$ cat src/rtl/gpio_bank.sv
// gpio_bank: memory-mapped GPIO peripheral with per-pin direction, atomic
// set/clear, a configurable-depth input synchroniser and edge-detect
// interrupts with write-1-to-clear status. Reads are combinational.
module gpio_bank #(
    parameter int WIDTH       = 8,
    parameter int SYNC_STAGES = 2,
    parameter int DATA_WIDTH  = 32
) (
    input  logic                  clk,
    input  logic                  rst,
    input  logic                  sel,
    input  logic                  we,
    input  logic [2:0]            addr,
    input  logic [DATA_WIDTH-1:0] wdata,
    output logic [DATA_WIDTH-1:0] rdata,
    input  logic [WIDTH-1:0]      port_in,
    output logic [WIDTH-1:0]      port_out,
    output logic [WIDTH-1:0]      port_oe,
    output logic                  irq
);

    localparam logic [2:0] A_OUT  = 3'd0;
    localparam logic [2:0] A_DIR  = 3'd1;
    localparam logic [2:0] A_IN   = 3'd2;
    localparam logic [2:0] A_IE   = 3'd3;
    localparam logic [2:0] A_EDGE = 3'd4;
    localparam logic [2:0] A_STAT = 3'd5;
    localparam logic [2:0] A_SET  = 3'd6;
    localparam logic [2:0] A_CLR  = 3'd7;

    logic [WIDTH-1:0] out_r;
    logic [WIDTH-1:0] dir_r;
    logic [WIDTH-1:0] ie_r;
    logic [WIDTH-1:0] edge_r;
    logic [WIDTH-1:0] stat_r;
    logic [WIDTH-1:0] prev_r;
    logic [WIDTH-1:0] sync_r [SYNC_STAGES];

    logic             wr_en;
    logic [WIDTH-1:0] wval;
    logic [WIDTH-1:0] pin_val;
    logic [WIDTH-1:0] in_val;
    logic [WIDTH-1:0] evt;
    logic [WIDTH-1:0] w1c_mask;
    logic             unused_wdata;

    assign wr_en    = sel & we;
    // Only the low WIDTH bits of the bus carry pin data.
    assign wval     = wdata[WIDTH-1:0];
    assign unused_wdata = ^wdata;

    // A pin configured as output sees its own driven level at the pad.
    assign pin_val  = (dir_r & out_r) | (~dir_r & port_in);
    assign in_val   = sync_r[SYNC_STAGES-1];
    assign evt      = (~edge_r & in_val & ~prev_r) | (edge_r & ~in_val & prev_r);
    assign w1c_mask = (wr_en && addr == A_STAT) ? wval : '0;

    assign port_out = out_r;
    assign port_oe  = dir_r;
    assign irq      = |(stat_r & ie_r);

    // Control register writes from the bus, including atomic set/clear of OUT.
    always_ff @(posedge clk or posedge rst) begin
        if (rst) begin
            out_r  <= '0;
            dir_r  <= '0;
            ie_r   <= '0;
            edge_r <= '0;
        end else if (wr_en) begin
            case (addr)
                A_OUT:   out_r  <= wval;
                A_DIR:   dir_r  <= wval;
                A_IE:    ie_r   <= wval;
                A_EDGE:  edge_r <= wval;
                A_SET:   out_r  <= out_r | wval;
                A_CLR:   out_r  <= out_r & ~wval;
                default: ;
            endcase
        end
    end

    // Status: write-1-to-clear, but a new event in the same cycle wins.
    always_ff @(posedge clk or posedge rst) begin
        if (rst) begin
            stat_r <= '0;
        end else begin
            stat_r <= (stat_r & ~w1c_mask) | evt;
        end
    end

    // Input synchroniser chain plus the previous-value flop for edge detect.
    always_ff @(posedge clk or posedge rst) begin
        if (rst) begin
            for (int i = 0; i < SYNC_STAGES; i++) begin
                sync_r[i] <= '0;
            end
            prev_r <= '0;
        end else begin
            sync_r[0] <= pin_val;
            for (int i = 1; i < SYNC_STAGES; i++) begin
                sync_r[i] <= sync_r[i-1];
            end
            prev_r <= in_val;
        end
    end

    // Combinational read mux, zero-extended; deselected or write-only reads 0.
    always_comb begin
        rdata = '0;
        if (sel) begin
            case (addr)
                A_OUT:   rdata[WIDTH-1:0] = out_r;
                A_DIR:   rdata[WIDTH-1:0] = dir_r;
                A_IN:    rdata[WIDTH-1:0] = in_val;
                A_IE:    rdata[WIDTH-1:0] = ie_r;
                A_EDGE:  rdata[WIDTH-1:0] = edge_r;
                A_STAT:  rdata[WIDTH-1:0] = stat_r;
                default: rdata = '0;
            endcase
        end
    end

endmodule

$ cat config.mk
export PLATFORM = asap7
export DESIGN_NAME = gpio_bank
export DESIGN_NICKNAME = d
export VERILOG_FILES = /design/src/rtl/gpio_bank.sv
export SDC_FILE = /design/constraint.sdc
export NUM_CORES = 1
export LEC_CHECK = 0
export ABC_CLOCK_PERIOD_IN_PS = 310
export BUFFER_PORTS_ARGS = -buffer_cell BUFx2_ASAP7_75t_R
export CAP_MARGIN = 20
export CORE_ASPECT_RATIO = 0.6
export CORE_MARGIN = 1
export CORE_UTILIZATION = 50
export CORNER = TC
export DETAILED_ROUTE_END_ITERATION = 16
export HOLD_SLACK_MARGIN = 15.0
export PLACE_DENSITY = 0.78
export SYNTH_ARGS = -nofsm -noshare
export SYNTH_HDL_FRONTEND = slang
export SYNTH_SLANG_ARGS = --single-unit
$ cat constraint.sdc
# times in ps, capacitances in fF
create_clock -name clk -period 310 [get_ports clk]
set_input_delay 93 -clock clk [delete_from_list [all_inputs] [get_ports clk]]
set_output_delay 93 -clock clk [all_outputs]
set_load 2 [all_outputs]
Yosys cells after proc, flatten, opt, wreduce, memory -nomap -nowiden

Index checks and enable logic that the tools add are counted.

Eq/ne operators: 7
Mux-type cells: 4
Bitwise logic cells: 20
Reduce and logical (&&, ||, !) cells: 8

Operators with widths:

| cell                 | count |
|---|---|
| $and A8 B8 Y8        | 9 |
| $not A8 Y8           | 6 |
| $pmux W8 S6          | 1 |
| $or A8 B8 Y8         | 4 |
| $pmux W8 S3          | 1 |
| $mux W8              | 2 |
| $eq A3 B3 Y1 const B | 4 |
| $reduce_and A2 Y1    | 4 |
| $reduce_or A8 Y1     | 1 |
| $eq A3 B2 Y1 const B | 2 |
| $eq A3 B1 Y1 const B | 1 |
| $logic_not A3 Y1     | 1 |
| $reduce_bool A3 Y1   | 1 |
| $and A1 B1 Y1        | 1 |
| $logic_and A1 B1 Y1  | 1 |

Bits in registers: 64
Bits of input ports: 47
Output and inout port bits: 49
Logic and storage cells: 47

Longest topological paths before layout

Gate-level depths: netlist (run 1).

Depth after elaboration: 6
Depth in mapped cells: 7
Depth with buffers taken out: 4

Least setup slack after synthesis (run 1)

No wires, ideal clock.

Path type: in2out
Start point: in addr[0]
End point: out rdata[0]
Arrival time: 234.1 ps
Data required time: 217.0 ps
Setup slack: -17.1 ps
Stages: 6
Buffers on the path: 2
Cells stage by stage: BUFx6f INVx3 BUFx4f OR4x1 OA211x2 AOI21x1

Word-level cells in the longest chain between the ends: 3
Elaborated cells on any way between the ends: 8
Those cells by class: eq/ne (5); mux (2); reduce/logical (1)

RTL lines:

| item                                 | RTL line | source |
|---|---|---|
| from (decl)                          | 13       | `input logic [2:0] addr,` |
| $eq A3 B3 Y1 (tied with other cells) | 111      | `case (addr)` |
| $pmux W8 S6 (*)                      | 111      |  |
| $mux W8 (*)                          | 110      | `if (sel) begin` |
| to (decl)                            | 15       | `output logic [DATA_WIDTH-1:0] rdata,` |

Every way passes the cells marked *; elsewhere a longest branch is shown, timed or not.

Worst setup path after layout (run 1)

Start point: reg stat_r[4]
End point: out rdata[4]

Word-level cells in the longest chain between the ends: 2

RTL lines:

| item                   | RTL line | source |
|---|---|---|
| from (decl)            | 35       | `logic [WIDTH-1:0] stat_r;` |
| from (signal assigned) | 87       | `stat_r <= (stat_r & ~w1c_mask) \| evt;` |
| $pmux W8 S6            | 111      |  |
| $mux W8                | 110      |  |

No other way between the ends.

==> results of run 1 <==
## how the worst max path moves through the flow
| stage | startpoint | end | slack, ps | cells after the start |
|---|---|---|---|---|
| after floorplan | addr[0] | rdata[0] | -6 | 6 |
| after global placement | addr[0] | rdata[3] | -59 | 7 |
| after detailed placement | addr[0] | rdata[3] | -60 | 7 |
| after CTS | port_oe[4] | rdata[4] | -33 | 5 |
| after global routing | port_oe[4] | rdata[4] | -40 | 5 |
| final | stat_r[4] | rdata[4] | -35 | 4 |
## through the flow
step | std cells | total power, W | hold slack [ps] | util, %
final | 605 | 0.000731 | 46.4 | 65.3
after global routing | 605 | 0.000752 | 45.8 | 65.3
after CTS | 599 | 0.000721 | 46.5 | 64.6
after detailed placement | 555 | 0.000515 | 47.0 | 58.5
after global placement | 555 | 0.000510 | 47.0 | 58.5
after floorplan | 463 | 0.000472 | 46.6 | -
## flip-flops by register name, indices dropped and copies added, names as in the netlist
signal and cells:
edge_r 8, stat_r 8, in_val 8, port_oe 8, sync_r 8, port_out 8, prev_r 8, ie_r 8
## per-layer routing
layer  track usage, %  wire, um
M5               2.55        46
M3               18.4       558
M2               26.2       429
M6                  0         0
M4               4.14       217
M7                  0         0
## synthesized netlist by cell type, types with 3 or more instances
cell / instances / area, um2
NOR2x1: 14 / 1.22
NOR3x1: 3 / 0.481
OA211x2: 8 / 0.933
OR2x2: 5 / 0.437
DFFASRHQNx1: 64 / 24.3
BUFx6f: 7 / 1.02
BUFx12f: 3 / 0.787
OA21x2: 36 / 3.67
OR4x1: 10 / 1.02
AND3x1: 15 / 1.31
AND2x2: 16 / 1.40
AO21x1: 19 / 1.66
NAND2x1: 36 / 3.15
AND4x1: 3 / 0.306
OR3x1: 15 / 1.31
BUFx2: 31 / 2.26
AOI21x1: 11 / 1.28
AO221x1: 3 / 0.437
OAI22x1: 5 / 0.729
AO221x2: 5 / 0.802
OA22x2: 4 / 0.583
AO32x1: 3 / 0.350
INVx1: 45 / 1.97
BUFx3: 4 / 0.350
## final cells by class
| cell class | count | area [um2] | area share (%) |
|---|---|---|---|
| tie | 88 | 3.85 | 5.67 |
| sequential | 64 | 24.3 | 35.7 |
| timing repair buffer | 116 | 11.9 | 17.5 |
| multi-input combinational | 218 | 22.3 | 32.8 |
| clock buffer | 13 | 1.62 | 2.38 |
| tap | 58 | 1.69 | 2.49 |
| inverter | 47 | 2.26 | 3.33 |
| timing repair inverter | 1 | 0.0583 | 0.0859 |
## cells by family (layout without fill, tap and decap cells)
family	Yosys count	in the layout	synth area share, %
other	2	88	0.164
AOI/OAI and AO/OA	96	96	20.3
and+or+nand+nor	122	122	21.5
buffers and inverters	93	177	12.5
DFF	64	64	45.6
## power groups by stage
stage | clock network, W | registers [W] | logic [W]
after detailed placement | 0 | 0.000319 | 0.000196
after global placement | 0 | 0.000318 | 0.000193
after CTS | 0.000176 | 0.000306 | 0.000239
after floorplan | 0 | 0.000313 | 0.000160
after global routing | 0.000184 | 0.000310 | 0.000259
final | 0.000176 | 0.000307 | 0.000248
## what timing repair did
action / 4_1_cts / 5_1_grt
gates resized for setup: 48 / 5
endpoints found under the setup margin: 9 / 9
pin swaps: 14 / 4
hold buffers: 0 / 0
setup buffers: 26 / 6
gates cloned: 5 / 0
==> out/metrics.cfg, run 1 <==
[outcome]
status = finished with violations
violations = negative setup slack

[grt]
grt_pass1_vias = 3855
grt_pass1_wl_um = 1960
grt_usage_pct = 10.4
grt_max_degree = 46
grt_overflow_total = 0

[pwr]
comb_power_share_pct = 33.9
switching_share_pct = 31.9
vdd_drop_max_uv = 3050
pwr-share-seq_pct = 42.0
power.leakage_nw = 51.8
power-per-cell-area_nw_per_um2 = 10800
intPower_w = 0.000498
switchingPower_w = 0.000233
clockPowerShare_pct = 24.1

[worst_setup_path]
r2r_slack_ps = 133
startpoint_type = flip-flop
cp.buffers_inverters = 1
crit_type = flip-flop to output pin
required_ps = 217
slowest_delay_ps = 75
r2r-start = port_out[4]
cp_cell_sequence = OAI22x1 > OR4x1 > OA211x2 > BUFx6f
r2r-end = port_out[4]
crit_fanout = 3
critPathCaptureType = output pin
critical_path.top_delay_family = flip-flops
slowest_stage = DFFASRHQNx1
r2r_cells = 4
arrival_ps = 252

[cts]
cts_buffers = 9
clock_sinks = 64
clk_latency_ps = 62
cts_root_buf = BUFx4
cts_buffer_depth = 2
path_clk_slew_ps = 20
htreeDepth = 3
cts_tree = built

[synthesis]
synth_ff_type = DFFASRHQNx1
syn_area_um2 = 53.2
netlist_instances = 377
synth_cell_type_count = 36
synth_seq_area_share_pct = 45.6
yosysWarnings = 1
ys_async_sr_fraction_pct = 100
ys_ff_latch = 64
syn_area_per_cell_um2 = 0.141

[placement]
place.gp.congestion = 0.586
portBuffers = 47
place_hpwl_um = 884
dp_slack_ps = -60.3
dpl_cell_area_um2 = 60.8

[sta]
rsz0062_at_grt = yes
slew_headroom_pct = 65.8
fin_crit_sh_pct = 111
fin_ws_ps = -34.7
worst_pin_slew_ps = 109
finClkSkew_ps = 3.12
post-route-min-period_ps = 345
fin_setup_tns_ps = -222
slew_violations = 0
hold_viol = 0
max_freq_mhz = 2900
setup_viol = 9

[route]
drtAntennaViolNets = 0
drt_iter0_markers = 142
drc = 0
route.vias.total = 4226
finalWirelength_um = 1250
via_per_inst = 6.99
dr.pass1.iters = 4
wl_per_cell_um = 2.07

[floorplanning]
rows = 29
start_util_pct = 51.1
dieHeight_um = 9.99
ios = 96
core_area_um2 = 104
die_w_um = 15.3
dieArea_um2 = 153

[layout]
n_antenna_cell = 0
final_cell_mix = DFFASRHQNx1, TIEHIx1, BUFx3
fill_cells = 531
layout.nets = 592
drive_above_1_share_pct = 39.9
stdcell_area_um2 = 67.9
areaGrowthSynthToFinish_pct = 27.6

[min_path]
hold_class = input port to asynchronous set/reset pin

[run]
maxCapViolations = 0

(Power assumes the default switching activity.)
==> inputs of run 2 (changes only) <==
- SKIP_LAST_GASP: default -> 1
- SLEW_MARGIN: default -> 15
==> out/metrics.cfg, run 2 (same netlist as run 1, synthesis figures left out) <==
[outcome]
status = finished with violations  ; unchanged
violations = negative setup slack  ; unchanged

[cts]
path_clk_slew_ps = 20  ; about the same
clk_latency_ps = 62  ; about the same
clock_sinks = 64  ; unchanged
cts_buffer_depth = 2  ; unchanged
cts_root_buf = BUFx4  ; unchanged
holdBufCountCts = 0  ; unchanged
cts_tree = built  ; unchanged
cts_buffers = 9  ; unchanged
htreeDepth = 3  ; unchanged

[floorplanning]
start_util_pct = 51.1  ; unchanged
dieHeight_um = 9.99  ; unchanged
core_area_um2 = 104  ; unchanged
die_w_um = 15.3  ; unchanged
dieArea_um2 = 153  ; unchanged
ios = 96  ; unchanged
rows = 29  ; unchanged

[layout]
layoutNonFillerInstCount = 603  ; was 605
stdcell_area_um2 = 67.6  ; was 67.9 um2
final_cell_mix = DFFASRHQNx1, TIEHIx1, BUFx3  ; unchanged
n_antenna_cell = 0  ; unchanged
layout.nets = 590  ; was 592
drive_above_1_share_pct = 39.4  ; was 39.9%
areaGrowthSynthToFinish_pct = 27.1  ; was 27.6%

[grt]
grt_pass1_wl_um = 1950  ; was 1960 um
grt_max_degree = 46  ; unchanged
grt_overflow_total = 0  ; unchanged
grt_pass1_vias = 3858  ; was 3855
grt_usage_pct = 10.3  ; was 10.4%

[worst_setup_path]
required_ps = 217  ; about the same
critPathCaptureType = output pin  ; unchanged
crit_type = flip-flop to output pin  ; unchanged
startpoint_type = flip-flop  ; unchanged
crit_fanout = 2  ; was 3
arrival_ps = 255  ; was 252 ps

[sta]
slew_violations = 0  ; unchanged
slew_headroom_pct = 70.8  ; was 65.8%
worst_pin_slew_ps = 93.4  ; was 109 ps
setup_viol = 9  ; unchanged
fin_crit_sh_pct = 112  ; was 111%
hold_viol = 0  ; unchanged
post-route-min-period_ps = 348  ; was 345 ps
max_freq_mhz = 2880  ; was 2900 MHz
fin_setup_tns_ps = -214  ; was -222 ps
finClkSkew_ps = 3.17  ; was 3.12 ps
rsz0062_at_grt = yes  ; unchanged
fin_ws_ps = -37.6  ; was -34.7 ps

[route]
wl_per_cell_um = 2.07  ; about the same
route.vias.total = 4223  ; was 4226
dr.pass1.iters = 4  ; unchanged
drtAntennaViolNets = 0  ; unchanged
finalWirelength_um = 1250  ; about the same
drc = 0  ; unchanged
via_per_inst = 7.00  ; was 6.99
drt_iter0_markers = 153  ; was 142

[placement]
dp.cells = 555  ; unchanged
place_hpwl_um = 884  ; unchanged
portBuffers = 47  ; unchanged
place.gp.congestion = 0.586  ; unchanged
dpl_cell_area_um2 = 60.8  ; unchanged

[pwr]
power-per-cell-area_nw_per_um2 = 10800  ; about the same
power.leakage_nw = 51.2  ; was 51.8 nW
vdd_drop_max_uv = 3040  ; was 3050 uV
finalPower_w = 0.000729  ; was 0.000731 W

[run]
maxCapViolations = 0  ; unchanged

[min_path]
hold_class = input port to asynchronous set/reset pin  ; unchanged

==> run 2: metal layers <==
metal,wire [um],share of wire (%),track usage [%],vias up
M7,0,0,0,-
M6,0,0,0,0
M5,50,4.0,2.66,0
M4,221,18,4.33,66
M3,555,44,18.2,434
M2,422,34,26.0,2239
M1,-,-,-,1484
==> run 2: worst max-delay path: stages (launching register included) <==
cell and delay [ps]:
DFFASRHQNx1 65, INVx2 13, AND3x1 18, OR4x1 38, OA211x2 37, BUFx3 21
==> run 2: path summary, 6_finish.rpt <==
kind,to,slack [ps],from,depth (start not counted)
worst max-delay path,rdata[4],-38,port_oe[4],5
worst min-delay path,port_oe[0],47,rst,2
worst max register to register,port_out[4],133,port_out[4],4
worst min register to register,in_val[2],47,sync_r[10],1
max in group asynchronous,in_val[6],168,rst,3
min in group clk,in_val[2],47,sync_r[10],1
==> run 2: layout make-up <==
class,instances,area (um2)
clock buffers,13,1.62
fillers,533,36.4
inverters,47,2.25
multi-input cells,218,22.3
flip-flops and latches,64,24.3
well taps,58,1.69
tie cells,88,3.85
repair buffers,114,11.6
repair inverters,1,0.0583
==> run 2: where the power goes <==
group	switching, W	internal (W)
registers	0.0000385	0.000269
logic	0.000112	0.000133
clock network	0.0000812	0.0000949
==> run 2: timing repair <==
item / CTS / global route
endpoints found under the setup margin: 9 / 9
resized for setup: 43 / 7
gates cloned: 5 / 0
setup buffers: 26 / 4
pin swaps: 13 / 9
==> run 2: metrics by stage <==
| stage | worst slack, ps | hold slack (ps) | utilization (%) |
|---|---|---|---|
| 2_1_floorplan | -5.56 | 46.6 | - |
| 3_3_place_gp | -59.3 | 47.0 | 58.5 |
| 3_5_place_dp | -60.3 | 47.0 | 58.5 |
| 4_1_cts | -32.9 | 46.5 | 64.4 |
| 5_1_grt | -43.0 | 45.7 | 65.0 |
| 6_report | -37.6 | 46.6 | 65.0 |
==> inputs of run 3 (changes only) <==
- CELL_PAD_IN_SITES_DETAIL_PLACEMENT: default -> 1
- CELL_PAD_IN_SITES_GLOBAL_PLACEMENT: default -> 2
- CORE_UTILIZATION: 50 -> 32
- PLACE_DENSITY: 0.78 -> 0.76
==> out/metrics.cfg, run 3 (same netlist as run 1, synthesis figures left out) <==
[sta]
rsz0062_at_grt = yes  ; unchanged
fin_ws_ps = -40.2  ; was -37.6 ps
worst_pin_slew_ps = 186  ; was 93.4 ps
hold_viol = 0  ; unchanged
setup_viol = 9  ; unchanged
fin_setup_tns_ps = -286  ; was -214 ps
finClkSkew_ps = 3.18  ; was 3.17 ps
fin_crit_sh_pct = 113  ; was 112%
max_freq_mhz = 2860  ; was 2880 MHz
post-route-min-period_ps = 350  ; was 348 ps
slew_headroom_pct = 42.0  ; was 70.8%
holdWs_ps = 44.0  ; was 46.6 ps
slew_violations = 0  ; unchanged

[route]
drtAntennaViolNets = 0  ; unchanged
route.vias.total = 4030  ; was 4223
finalWirelength_um = 1280  ; was 1250 um
dr.pass1.iters = 4  ; unchanged
wl_per_cell_um = 2.11  ; was 2.07 um
drt_iter0_markers = 71  ; was 153
drc = 0  ; unchanged
via_per_inst = 6.65  ; was 7.00

[outcome]
status = finished with violations  ; unchanged
violations = negative setup slack  ; unchanged

[layout]
layoutNonFillerInstCount = 606  ; was 603
layout.nets = 577  ; was 590
n_antenna_cell = 0  ; unchanged
fill_cells = 1024  ; was 533
drive_above_1_share_pct = 37.8  ; was 39.4%
areaGrowthSynthToFinish_pct = 25.0  ; was 27.1%
final_util_pct = 41.3  ; was 65.0%
final_cell_mix = DFFASRHQNx1, TIEHIx1, BUFx3  ; unchanged

[worst_setup_path]
r2r_cells = 4  ; unchanged
cp.buffers_inverters = 4  ; was 2
required_ps = 217  ; about the same
slowest_delay_ps = 38  ; was 65 ps
critical_path.top_delay_family = buffers and inverters  ; was flip-flops
path_common_cell = BUFx12f
cp_cell_sequence = BUFx12f > BUFx12f > BUFx6f > OR4x1 > OA211x2 > AOI21x1 > BUFx3  ; was INVx2 > AND3x1 > OR4x1 > OA211x2 > BUFx3
crit_fanout = 6  ; was 2
startpoint_type = input port  ; was flip-flop
slowest_stage = OA211x2  ; was DFFASRHQNx1
arrival_ps = 257  ; was 255 ps
critPathCaptureType = output pin  ; unchanged
crit_type = input port to output pin  ; was flip-flop to output pin
cp.depth = 7  ; was 5

[placement]
portBuffers = 47  ; unchanged
place_hpwl_um = 960  ; was 884 um
dp_slack_ps = -58.6  ; was -60.3 ps
dp.cells = 572  ; was 555
place.gp.congestion = 0.540  ; was 0.586

[min_path]
hold_depth = 1
hold_class = flip-flop to flip-flop  ; was input port to asynchronous set/reset pin

[floorplanning]
dieArea_um2 = 224  ; was 153 um2
die_w_um = 18.6  ; was 15.3 um
start_util_pct = 33.0  ; was 51.1%
dieHeight_um = 12.0  ; was 9.99 um
rows = 36  ; was 29
core_area_um2 = 161  ; was 104 um2
ios = 96  ; unchanged

[cts]
cts_root_buf = BUFx4  ; unchanged
cts_buffer_depth = 2  ; unchanged
clk_latency_ps = 62  ; about the same
path_clk_slew_ps = 22  ; was 20 ps
cts_buffers = 9  ; unchanged
clock_sinks = 64  ; unchanged
htreeDepth = 3  ; unchanged
cts_tree = built  ; unchanged

[grt]
grt_pass1_vias = 3654  ; was 3858
grt_overflow_total = 0  ; unchanged
grt_max_degree = 65  ; was 46
grt_pass1_wl_um = 1980  ; was 1950 um
grt_usage_pct = 7.03  ; was 10.3%

[pwr]
power.leakage_nw = 49.3  ; was 51.2 nW
vdd_drop_max_uv = 2350  ; was 3040 uV
power-per-cell-area_nw_per_um2 = 10700  ; was 10800 nW/um2

[run]
maxCapViolations = 0  ; unchanged

## run 3: where the power goes
| group | switching, W | internal [W] | total, W |
|---|---|---|---|
| clock | 0.0000884 | 0.0000853 | 0.000174 |
| sequential | 0.0000390 | 0.000269 | 0.000308 |
| combinational | 0.000107 | 0.000122 | 0.000229 |
## run 3: stage by stage
step                      power (W)  cell area, um2
final                      0.000710            66.5
after global routing       0.000736            66.5
after CTS                  0.000703            65.6
after detailed placement   0.000518            61.9
after global placement     0.000515            61.9
after floorplan            0.000472            57.5
## run 3: path summary, 6_finish.rpt
path                        startpoint  slack [ps]     endpoint
max in group asynchronous          rst         193      ie_r[3]
hold / removal              sync_r[13]          44    in_val[5]
hold reg to reg             sync_r[13]          44    in_val[5]
setup reg to reg           port_out[3]         137  port_out[3]
min in group asynchronous          rst          48   sync_r[15]
setup / recovery               addr[2]         -40     rdata[1]
## run 3: layer usage
metal	wire length, um	GRT usage (%)	up-vias
M1	-	-	1460
M2	566	18.1	2291
M3	566	12.3	220
M4	99	2.40	59
M5	48	1.98	0
M6	0	0	0
M7	0	0	-
## run 3: worst reg2reg max path, stage delays in order, from the launching register on
cell and delay [ps]:
DFFASRHQNx1 69, BUFx3 27, AND3x1 16, AO221x2 36, NOR2x1 10
## run 3: repair_timing
item	CTS	global route
setup buffers	10	9
pin swaps	8	9
gates resized for setup	32	4
hold buffers	0	0
setup endpoints to repair	9	9
gates cloned	0	0
## run 3: final cells by class
type | count | area (um2) | area share [%]
Clock buffer | 13 | 1.44 | 2.17
Clock inverter | 2 | 0.160 | 0.241
Inverter | 47 | 2.25 | 3.37
Multi-Input combinational cell | 218 | 22.3 | 33.5
Sequential cell | 64 | 24.3 | 36.5
Tap cell | 72 | 2.10 | 3.16
Tie cell | 88 | 3.85 | 5.79
Timing Repair Buffer | 102 | 10.2 | 15.3
